$ cat src/rtl/piso_bit_feeder.sv
// Parallel-in / serial-out bit feeder for a downstream sequence detector.
// Define PISO_BIT_FEEDER_PARITY_EN to append an even-parity bit to every frame.
module piso_bit_feeder #(
  parameter int WIDTH     = 8,
  parameter int MSB_FIRST = 1
) (
  input  logic             clk,
  input  logic             reset,
  input  logic [WIDTH-1:0] din,
  input  logic             load_valid,
  output logic             load_ready,
  output logic             x,
  output logic             x_valid,
  output logic             done
);
  // state | meaning
  // IDLE  | no frame, x/x_valid low, ready for a word
  // SHIFT | presenting data bit cnt of the captured word
  // PAR   | presenting the parity bit (parity builds only)

  localparam int             CW   = $clog2(WIDTH);
  localparam logic [CW-1:0]  LAST = CW'(WIDTH - 1);

`ifdef PISO_BIT_FEEDER_PARITY_EN
  localparam bit PARITY = 1'b1;
  typedef enum logic [1:0] {IDLE, SHIFT, PAR} state_t;
`else
  localparam bit PARITY = 1'b0;
  typedef enum logic {IDLE, SHIFT} state_t;
`endif

  state_t           state, state_nxt;
  logic [WIDTH-1:0] sreg, sreg_nxt;
  logic [CW-1:0]    cnt, cnt_nxt;
  logic             x_nxt, x_valid_nxt, done_nxt;
  logic             load;

  // Bit i of the frame, honouring the configured bit order.
  function automatic logic pick(input logic [WIDTH-1:0] w, input logic [CW-1:0] i);
    logic [CW-1:0] idx;
    idx = (MSB_FIRST != 0) ? (LAST - i) : i;
    return w[idx];
  endfunction

  always_comb begin
    state_nxt   = state;
    sreg_nxt    = sreg;
    cnt_nxt     = cnt;
    x_nxt       = 1'b0;
    x_valid_nxt = 1'b0;
    done_nxt    = 1'b0;
    load_ready  = 1'b0;
    load        = 1'b0;
    case (state)
      IDLE: load_ready = 1'b1;
      SHIFT: begin
        if (cnt != LAST) begin
          cnt_nxt     = cnt + 1'b1;
          x_nxt       = pick(sreg, cnt + 1'b1);
          x_valid_nxt = 1'b1;
          done_nxt    = !PARITY && ((cnt + 1'b1) == LAST);
        end else begin
`ifdef PISO_BIT_FEEDER_PARITY_EN
          state_nxt   = PAR;
          x_nxt       = ^sreg;
          x_valid_nxt = 1'b1;
          done_nxt    = 1'b1;
`else
          load_ready  = 1'b1;
          state_nxt   = IDLE;
`endif
        end
      end
`ifdef PISO_BIT_FEEDER_PARITY_EN
      PAR: begin
        load_ready = 1'b1;
        state_nxt  = IDLE;
      end
`endif
      default: state_nxt = IDLE;
    endcase

    // A load overrides whatever the current state would do next.
    load = load_valid && load_ready;
    if (load) begin
      state_nxt   = SHIFT;
      sreg_nxt    = din;
      cnt_nxt     = '0;
      x_nxt       = pick(din, '0);
      x_valid_nxt = 1'b1;
      done_nxt    = 1'b0;
    end
  end

  always_ff @(posedge clk or posedge reset) begin
    if (reset) begin
      state   <= IDLE;
      sreg    <= '0;
      cnt     <= '0;
      x       <= 1'b0;
      x_valid <= 1'b0;
      done    <= 1'b0;
    end else begin
      state   <= state_nxt;
      sreg    <= sreg_nxt;
      cnt     <= cnt_nxt;
      x       <= x_nxt;
      x_valid <= x_valid_nxt;
      done    <= done_nxt;
    end
  end
endmodule

$ cat config.mk
export PLATFORM = asap7
export DESIGN_NAME = piso_bit_feeder
export DESIGN_NICKNAME = d
export VERILOG_FILES = /design/src/rtl/piso_bit_feeder.sv
export SDC_FILE = /design/constraint.sdc
export NUM_CORES = 1
export LEC_CHECK = 0
export BUFFER_PORTS_ARGS = -buffer_cell BUFx4_ASAP7_75t_R
export CORE_UTILIZATION = 53
export CORNER = TC
export DETAILED_ROUTE_END_ITERATION = 7
export PLACE_DENSITY_LB_ADDON = 0.15
export SYNTH_ARGS = -nofsm -noshare
export SYNTH_HDL_FRONTEND = slang
export SYNTH_SLANG_ARGS = --single-unit
$ cat constraint.sdc
# times in ps, capacitances in fF
create_clock -name clk -period 310 [get_ports clk]
set_input_delay 93 -clock clk [delete_from_list [all_inputs] [get_ports clk]]
set_output_delay 93 -clock clk [all_outputs]
set_load 2 [all_outputs]
==> results of run 1 <==
## synthesized netlist by cell type
library cell	count	area share, %
AND2x2	1	0.88
AND3x1	4	3.5
AO21x1	3	2.7
AO32x1	1	1.2
AOI211x1	1	1.8
AOI21x1	1	1.2
BUFx12f	1	2.7
BUFx6f	2	2.9
DFFASRHQNx1	13	50
INVx1	11	4.9
NAND2x1	10	8.8
NOR2x1	2	1.8
OA211x2	2	2.4
OA21x2	9	9.3
OAI21x1	2	2.4
OR2x2	1	0.88
OR3x1	3	2.7
TIEHIx1	1	0.44
## layout make-up
cell class,count,share of cell area [%]
tie cells,13,4.47
multi-input cells,40,30.6
well taps,30,6.87
flip-flops and latches,13,38.7
inverters,11,3.78
repair buffers,17,13.3
clock buffers,4,2.29
## power groups by stage
stage               combinational [mW]  clock, mW  sequential, mW
floorplan                        0.123          0           0.107
global placement                 0.139          0           0.106
detailed placement               0.141          0           0.107
CTS                              0.141     0.0291           0.105
global route                     0.151     0.0304           0.107
finish                           0.144     0.0289           0.105
## logic make-up after synthesis
logic type / Yosys count
AND/OR/NAND/NOR: 21
AO/OA/AOI/OAI: 19
buffers and inverters: 14
flip-flops: 13
other: 1
## flip-flops by register name (all words and copies together) (netlist names)
signal	count
cnt	3
done	1
sreg	7
state	1
x	1
## worst max-delay path by stage
stage          slack, ps          startpoint             endpoint  cells after the start
3_3_place_gp          49          load_valid  sreg[2]$_DFFE_PP0P_                      5
6_report               7  cnt[2]$_DFFE_PP0P_           load_ready                      3
2_1_floorplan         73  cnt[1]$_DFFE_PP0P_  sreg[2]$_DFFE_PP0P_                      6
3_5_place_dp          45          load_valid  sreg[2]$_DFFE_PP0P_                      5
4_1_cts                5  cnt[2]$_DFFE_PP0P_           load_ready                      3
5_1_grt                3  cnt[2]$_DFFE_PP0P_           load_ready                      3
## per-layer routing
metal	track usage [%]	vias to the layer above	part of all wire, %
M1	-	266	-
M2	9.94	359	34
M4	1.96	13	7.1
M5	3.37	0	6.5
M6	0	0	0
M7	0	-	0
M3	9.54	29	51
## per-stage QoR
stage / utilization [%] / setup WS [ps]
CTS: 73.2 / 5.49
detailed placement: 71.5 / 45.3
finish: 73.7 / 7.13
floorplan: - / 73.0
global placement: 71.5 / 49.0
global route: 73.7 / 2.76
## worst min-delay path: stages, from the launching register on
cell and delay [ps]:
DFFASRHQNx1 61, NAND2x1 11, OA21x2 16
## timing repair
item,4_1_cts,5_1_grt
setup buffers,0,1
endpoints found under the setup margin,0,1
hold endpoints to repair,0,0
==> impl_metrics.yaml, run 1 <==
cts:
  htreeDepth: 1
  cts_buffers: 3
  cts_buffer_depth: 2
  path_clk_slew_ps: 24
  cts_hold_buffers: 0
  ctsResizeCount: 0
  clock_sinks: 13
  clk_latency_ps: 42
  cts_tree: "built"
  ctsRootBufferMaster: "BUFx2"
setup_path:
  crit_buf_inv: 1
  arrival_ps: 210
  critical_path_class: "reg2out"
  r2r_slack_ps: 54
  reg2reg_to: "sreg[4]$_DFFE_PP0P_"
  critPathSlowestCell: "DFFASRHQNx1"
  critPathLaunchType: "flip-flop"
  path_cells: "OR3x1, NAND2x1, BUFx4"
  max_stage_delay_ps: 75
  crit_required_ps: 217
  worstRegToRegCells: 4
  critPathMaxFanout: 4
  crit_family: "flip-flops"
  crit_path_end_kind: "primary output"
  r2r-start: "cnt[2]$_DFFE_PP0P_"
synth:
  yosys.area_share.simple_pct: 18.6
  synth-xor-area-share_pct: 0
  yosysWarnings: 1
  synth-compound-area-share_pct: 20.8
  synth_comb_area_leader: "compound AO/OA/AOI/OAI gates"
  synth_cell_type_count: 18
  ys_seq_area_share_pct: 49.8
  netlist_area_um2: 9.90
  synth_fa_ha_area_share_pct: 0
  syn_avg_cell_area_um2: 0.146
  synthCells: 68
  synth_seq_cells: 13
routing:
  drtAntennaViolNets: 0
  wl_m2_um: 53
  drcViolationCount: 0
  wl_m4_um: 11
  drtPass1Iterations: 2
  via_per_inst: 5.21
  drt_iter0_markers: 8
  wl_m3_um: 79
  wl_um: 154
  wl_per_cell_um: 1.20
  via_count: 667
power_and_ir_drop:
  seqPwrFrac_pct: 37.8
  power_density_nw_per_um2: 21800
  combPwrFrac_pct: 51.8
  ir_drop_uv: 5350
  total_leakage_power_nw: 8.25
  switchingPower_mw: 0.101
  power_mw: 0.278
  netSwitchingFraction_pct: 36.2
  clkPwrFrac_pct: 10.4
  p_int_mw: 0.177
sta:
  whs_ps: 70.4
  min_period_ps: 303
  finalCritPeriodShare_pct: 97.7
  relSlewSlack_pct: 61.6
  skew_ps: 2.69
  max_clock_freq_mhz: 3300
  setup_viol: 0
  maxSlewViolCount: 0
  final_hold_viol_count: 0
  tightest_slew_ps: 123
  fin_setup_tns_ps: 0
  rsz0062_at_grt: "no"
place:
  dp_cells: 123
  numPortBuffers: 14
  hpwl_um: 121
  gp_congestion: 0.478
  dpl_cell_area_um2: 12.3
finish:
  drive_gt1_share_pct: 34.7
  fin_area_um2: 12.7
  final_cell_mix: "14 x BUFx4, 13 x DFFASRHQNx1, 13 x TIEHIx1"
  instances_no_fill: 128
  final_nets: 110
  multi_input_area_um2: 3.89
  antennaDiodeCount: 0
  synthToLayoutAreaGrowth_pct: 28.6
  fillers: 100
  regArea_um2: 4.93
  final_common_cell: "BUFx4"
flow_run:
  cap_violations: 0
status:
  status: "complete, no violations"
min_path:
  hold_start: "sreg[6]$_DFFE_PP0P_"
  hold_depth: 2
  hp-class: "reg2reg"
  holdPathEnd: "sreg[6]$_DFFE_PP0P_"
floorplan:
  die_h_um: 6.32
  core_um2: 17.3
  placementRows: 15
  die_area_um2: 40.0
  die_x_um: 6.32
  io_pins: 15
  floorplan.initialDensity_pct: 57.3
grt:
  grt_overflow: 0
  gr-usage-all-layers_pct: 5.01
  grt_pass1_vias: 652
  grt_max_degree: 15
  grt_pass1_wl_um: 258
No activity file was read; power rests on OpenSTA's default activity.
==> inputs of run 2 (changes only) <==
--- a/config.mk
+++ b/config.mk
@@ -6,7 +6,7 @@
 export NUM_CORES = 1
 export LEC_CHECK = 0
 export BUFFER_PORTS_ARGS = -buffer_cell BUFx4_ASAP7_75t_R
-export CORE_UTILIZATION = 53
+export CORE_UTILIZATION = 57
 export CORNER = TC
 export DETAILED_ROUTE_END_ITERATION = 7
 export PLACE_DENSITY_LB_ADDON = 0.15
==> constraint.sdc (replaced) <==
# times in ps, capacitances in fF
create_clock -name clk -period 375 [get_ports clk]
set_input_delay 112.5 -clock clk [delete_from_list [all_inputs] [get_ports clk]]
set_output_delay 112.5 -clock clk [all_outputs]
set_load 2 [all_outputs]
==> run 2 against run 1 <==
Total power down 20%. Flip-flop and latch count did not move. Global-route usage is 0.58 points higher. Clock-buffer cell count did not move. Sequential share of layout area grew 0.81 points. Clock power shrank 18%. Routed wire length rose by 1.3%. Highest routed layer unchanged. Core utilization grew 1.3 points. Design area is 2.1% lower. Die area fell by 4.8%.
==> impl_metrics.yaml, run 2 (synthesis gave the netlist of run 1 again) <==
routing:
  wl_m2_um: 50
  via_per_inst: 5.16
  drtPass1Iterations: 3
  drt_iter0_markers: 1
  via_count: 645
  wl_m4_um: 13
  wl_m3_um: 78
  drtAntennaViolNets: 0
  wl_um: 156
  wl_per_cell_um: 1.25
  drcViolationCount: 0
finish:
  instances_no_fill: 125
  largest_reg_flops: 7
  largest-register: "sreg"
  fillers: 85
  fin_area_um2: 12.5
  final_nets: 107
  synthToLayoutAreaGrowth_pct: 25.9
  top_regs: "sreg x7, cnt x3"
  final_cell_mix: "14 x BUFx4, 13 x DFFASRHQNx1, 13 x TIEHIx1"
  antennaDiodeCount: 0
  drive_gt1_share_pct: 32.6
  fin_util_pct: 75.0
  final_common_cell: "BUFx4"
place:
  gp_congestion: 0.518
  dpl_cell_area_um2: 12.2
  hpwl_um: 123
  dp_cells: 121
  place_ws_ps: 85.8
  numPortBuffers: 14
setup_path:
  crit_buf_inv: 1
  critPathSlowestCell: "DFFASRHQNx1"
  max_stage_delay_ps: 89
  critPathLaunchType: "flip-flop"
  path_cells: "OR3x1, NAND2x1, BUFx4"
  critical_path_class: "reg2out"
  crit_path_start: "cnt[0]$_DFFE_PP0P_"
  crit_path_end_kind: "primary output"
  crit_required_ps: 263
  critPathMaxFanout: 8
  arrival_ps: 228
  crit_family: "flip-flops"
  r2r-start: "cnt[0]$_DFFE_PP0P_"
floorplan:
  core_um2: 16.6
  placementRows: 15
  die_area_um2: 38.0
  floorplan.initialDensity_pct: 59.6
  die_x_um: 6.17
  io_pins: 15
  die_h_um: 6.17
sta:
  maxSlewViolCount: 0
  setup_viol: 0
  max_clock_freq_mhz: 2940
  tightest_slew_ps: 120
  whs_ps: 70.1
  finalCritPeriodShare_pct: 90.7
  relSlewSlack_pct: 62.6
  fin_setup_tns_ps: 0
  rsz0062_at_grt: "no"
  skew_ps: 3.02
  min_period_ps: 340
  final_hold_viol_count: 0
  finalWorstSetupSlack_ps: 34.9
cts:
  path_clk_slew_ps: 24
  ctsRootBufferMaster: "BUFx2"
  clk_latency_ps: 41
  cts_setup_buffers: 0
  cts_hold_buffers: 0
  cts_tree: "built"
  ctsResizeCount: 0
  htreeDepth: 1
  clock_sinks: 13
  cts_buffers: 3
  cts_buffer_depth: 2
grt:
  gr-usage-all-layers_pct: 5.59
  grt_pass1_wl_um: 246
  grt_max_degree: 15
  grt_pass1_vias: 636
  grt_overflow: 0
power_and_ir_drop:
  power_mw: 0.223
  seqPwrFrac_pct: 41.7
  clkPwrFrac_pct: 10.6
  switchingPower_mw: 0.0815
  netSwitchingFraction_pct: 36.6
  ir_drop_uv: 4440
  power_density_nw_per_um2: 17900
  total_leakage_power_nw: 7.93
  p_int_mw: 0.141
  combPwrFrac_pct: 47.7
flow_run:
  cap_violations: 0
min_path:
  hold_start: "sreg[5]$_DFFE_PP0P_"
  hp-class: "reg2reg"
status:
  status: "complete, no violations"
## run 2: cell count changes in the layout (fill, tap and decap cells not counted), sizes merged
cell / before / now
BUF: 21 / 18
## run 2: power groups by stage
| stage | Sequential, mW | Combinational (mW) | Clock (mW) |
|---|---|---|---|
| floorplan | 0.0885 | 0.102 | 0 |
| global placement | 0.0936 | 0.105 | 0 |
| detailed placement | 0.0942 | 0.106 | 0 |
| CTS | 0.0930 | 0.106 | 0.0239 |
| global route | 0.0944 | 0.111 | 0.0251 |
| finish | 0.0928 | 0.106 | 0.0236 |
## run 2: layout make-up
type | count | area [um2] | area share [%]
Clock buffer | 4 | 0.292 | 2.34
Inverter | 11 | 0.481 | 3.86
Multi-Input combinational cell | 40 | 3.89 | 31.2
Sequential cell | 13 | 4.93 | 39.5
Tap cell | 30 | 0.875 | 7.02
Tie cell | 13 | 0.569 | 4.56
Timing Repair Buffer | 14 | 1.43 | 11.5
## run 2: worst register-to-register path: stages (launching register included)
cell	delay, ps
DFFASRHQNx1	89
OR3x1	49
AO21x1	64
NAND2x1	29
OA21x2	25
## run 2: final timing paths
check	cells after the start	to	slack (ps)
setup / recovery	3	load_ready	35
hold / removal	2	sreg[5]$_DFFE_PP0P_	70
setup reg to reg	4	sreg[2]$_DFFE_PP0P_	101
hold reg to reg	2	sreg[5]$_DFFE_PP0P_	70
max in group asynchronous	2	sreg[6]$_DFFE_PP0P_	253
min in group asynchronous	2	x$_DFF_PP0_	98
## run 2: per-layer routing
metal | up-vias | track usage, % | part of all wire [%]
M2 | 345 | 10.0 | 32
M7 | - | 0 | 0
M3 | 28 | 10.7 | 50
M1 | 260 | - | -
M5 | 0 | 4.37 | 8.3
M4 | 12 | 2.72 | 8.3
M6 | 0 | 0 | 0
==> inputs of run 3 (changes only) <==
--- a/config.mk
+++ b/config.mk
@@ -8,6 +8,7 @@
 export BUFFER_PORTS_ARGS = -buffer_cell BUFx4_ASAP7_75t_R
 export CORE_UTILIZATION = 57
 export CORNER = TC
+export CTS_BUF_LIST = BUFx16f_ASAP7_75t_R
 export DETAILED_ROUTE_END_ITERATION = 7
 export PLACE_DENSITY_LB_ADDON = 0.15
 export SYNTH_ARGS = -nofsm -noshare
==> run 3 against run 2 <==
Via count rose by 5.3%. First-iteration DRC count did not move. Combinational power barely moved. Clock power rose to 3.1 times the previous value. Worst hold slack improved by 0.90 ps. Sequential power rose by 1%. Critical endpoint unchanged. Highest routed layer unchanged. Die area did not move.
==> impl_metrics.yaml, run 3 (synthesis gave the netlist of run 1 again) <==
sta:
  min_period_ps: 329
  rsz0062_at_grt: "no"
  tightest_slew_ps: 121
  relSlewSlack_pct: 62.1
  maxSlewViolCount: 0
  whs_ps: 71.0
  finalCritPeriodShare_pct: 87.9
  fin_setup_tns_ps: 0
  final_hold_viol_count: 0
  skew_ps: 1.39
  setup_viol: 0
  max_clock_freq_mhz: 3040
min_path:
  hp-class: "reg2reg"
  hold_start: "sreg[6]$_DFFE_PP0P_"
setup_path:
  r2r_slack_ps: 103
  critPathMaxFanout: 8
  r2r-start: "cnt[0]$_DFFE_PP0P_"
  critical_path_class: "reg2out"
  max_stage_delay_ps: 85
  crit_required_ps: 263
  crit_path_start: "cnt[0]$_DFFE_PP0P_"
  critPathSlowestCell: "DFFASRHQNx1"
  arrival_ps: 217
  crit_path_end_kind: "primary output"
  path_cells: "OR3x1, NAND2x1, BUFx4"
  critPathLaunchType: "flip-flop"
place:
  hpwl_um: 123
  numPortBuffers: 14
  gp_congestion: 0.518
  dp_cells: 121
finish:
  largest_reg_flops: 7
  final_nets: 107
  final_common_cell: "BUFx4"
  instances_no_fill: 125
  final_cell_mix: "14 x BUFx4, 13 x DFFASRHQNx1, 13 x TIEHIx1"
  drive_gt1_share_pct: 31.6
  antennaDiodeCount: 0
  fin_util_pct: 79.3
  synthToLayoutAreaGrowth_pct: 33.1
  top_regs: "sreg x7, cnt x3"
  largest-register: "sreg"
power_and_ir_drop:
  netSwitchingFraction_pct: 31.8
  total_leakage_power_nw: 9.22
  combPwrFrac_pct: 38.9
  power_mw: 0.274
  seqPwrFrac_pct: 34.3
  power_density_nw_per_um2: 20800
  p_int_mw: 0.187
  clkPwrFrac_pct: 26.9
  switchingPower_mw: 0.0869
  ir_drop_uv: 6040
cts:
  ctsRootBufferMaster: "BUFx16f"
  cts_buffers: 3
  cts_buffer_depth: 2
  clk_latency_ps: 35
  htreeDepth: 1
  cts_setup_buffers: 0
  cts_tree: "built"
  path_clk_slew_ps: 9
  ctsResizeCount: 0
  clock_sinks: 13
  cts_hold_buffers: 0
grt:
  m3_usage_pct: 11.2
  gr-usage-all-layers_pct: 5.69
  grt_pass1_vias: 637
  grt_overflow: 0
  busiest_layer: "M3"
  grt_pass1_wl_um: 258
  gr-usage-m2_pct: 10.9
  grt_use_m4_pct: 2.72
  grt_max_degree: 15
routing:
  drcViolationCount: 0
  via_count: 679
  drt_iter0_markers: 1
  drtAntennaViolNets: 0
  wl_per_cell_um: 1.29
  wl_um: 161
  via_per_inst: 5.43
  drtPass1Iterations: 2
flow_run:
  cap_violations: 0
floorplan:
  core_um2: 16.6
  die_h_um: 6.17
  floorplan.initialDensity_pct: 59.6
  die_area_um2: 38.0
  placementRows: 15
  die_x_um: 6.17
  io_pins: 15
status:
  status: "complete, no violations"
[run 3: critical path, delay by kind of cell (launching register included)]
kind	cells	cell delay, ps
buffers and inverters	1	30
and+or+nand+nor	2	67
DFF	1	85
[run 3: worst paths after layout]
path,depth (start not counted),to
setup / recovery,3,load_ready
hold / removal,2,sreg[6]$_DFFE_PP0P_
setup reg to reg,4,sreg[2]$_DFFE_PP0P_
hold reg to reg,2,sreg[6]$_DFFE_PP0P_
max in group asynchronous,2,sreg[0]$_DFFE_PP0P_
min in group asynchronous,2,x$_DFF_PP0_
[run 3: cell type report]
class / instances / area, um2
fillers: 73 / 3.44
multi-input cells: 40 / 3.89
flip-flops and latches: 13 / 4.93
clock buffers: 3 / 0.962
clock inverters: 1 / 0.0437
well taps: 30 / 0.875
repair buffers: 14 / 1.43
tie cells: 13 / 0.569
inverters: 11 / 0.481
[run 3: power groups by stage]
stage	sequential [mW]	clock (mW)	combinational [mW]
after floorplan	0.0885	0	0.102
after global placement	0.0936	0	0.105
after detailed placement	0.0942	0	0.106
after CTS	0.0939	0.0737	0.107
after global routing	0.0953	0.0750	0.111
final	0.0937	0.0736	0.106
[run 3: metal layers]
layer | vias to the layer above | wire length (um)
M7 | - | 0
M6 | 0 | 0
M5 | 0 | 10
M4 | 14 | 12
M3 | 37 | 82
M2 | 368 | 56
M1 | 260 | -
[run 3: stage by stage]
| step | cell area, um2 | setup slack [ps] |
|---|---|---|
| floorplan | 10.4 | 121 |
| global placement | 12.2 | 87.2 |
| detailed placement | 12.2 | 85.8 |
| CTS | 13.2 | 46.8 |
| global route | 13.2 | 41.9 |
| finish | 13.2 | 45.5 |
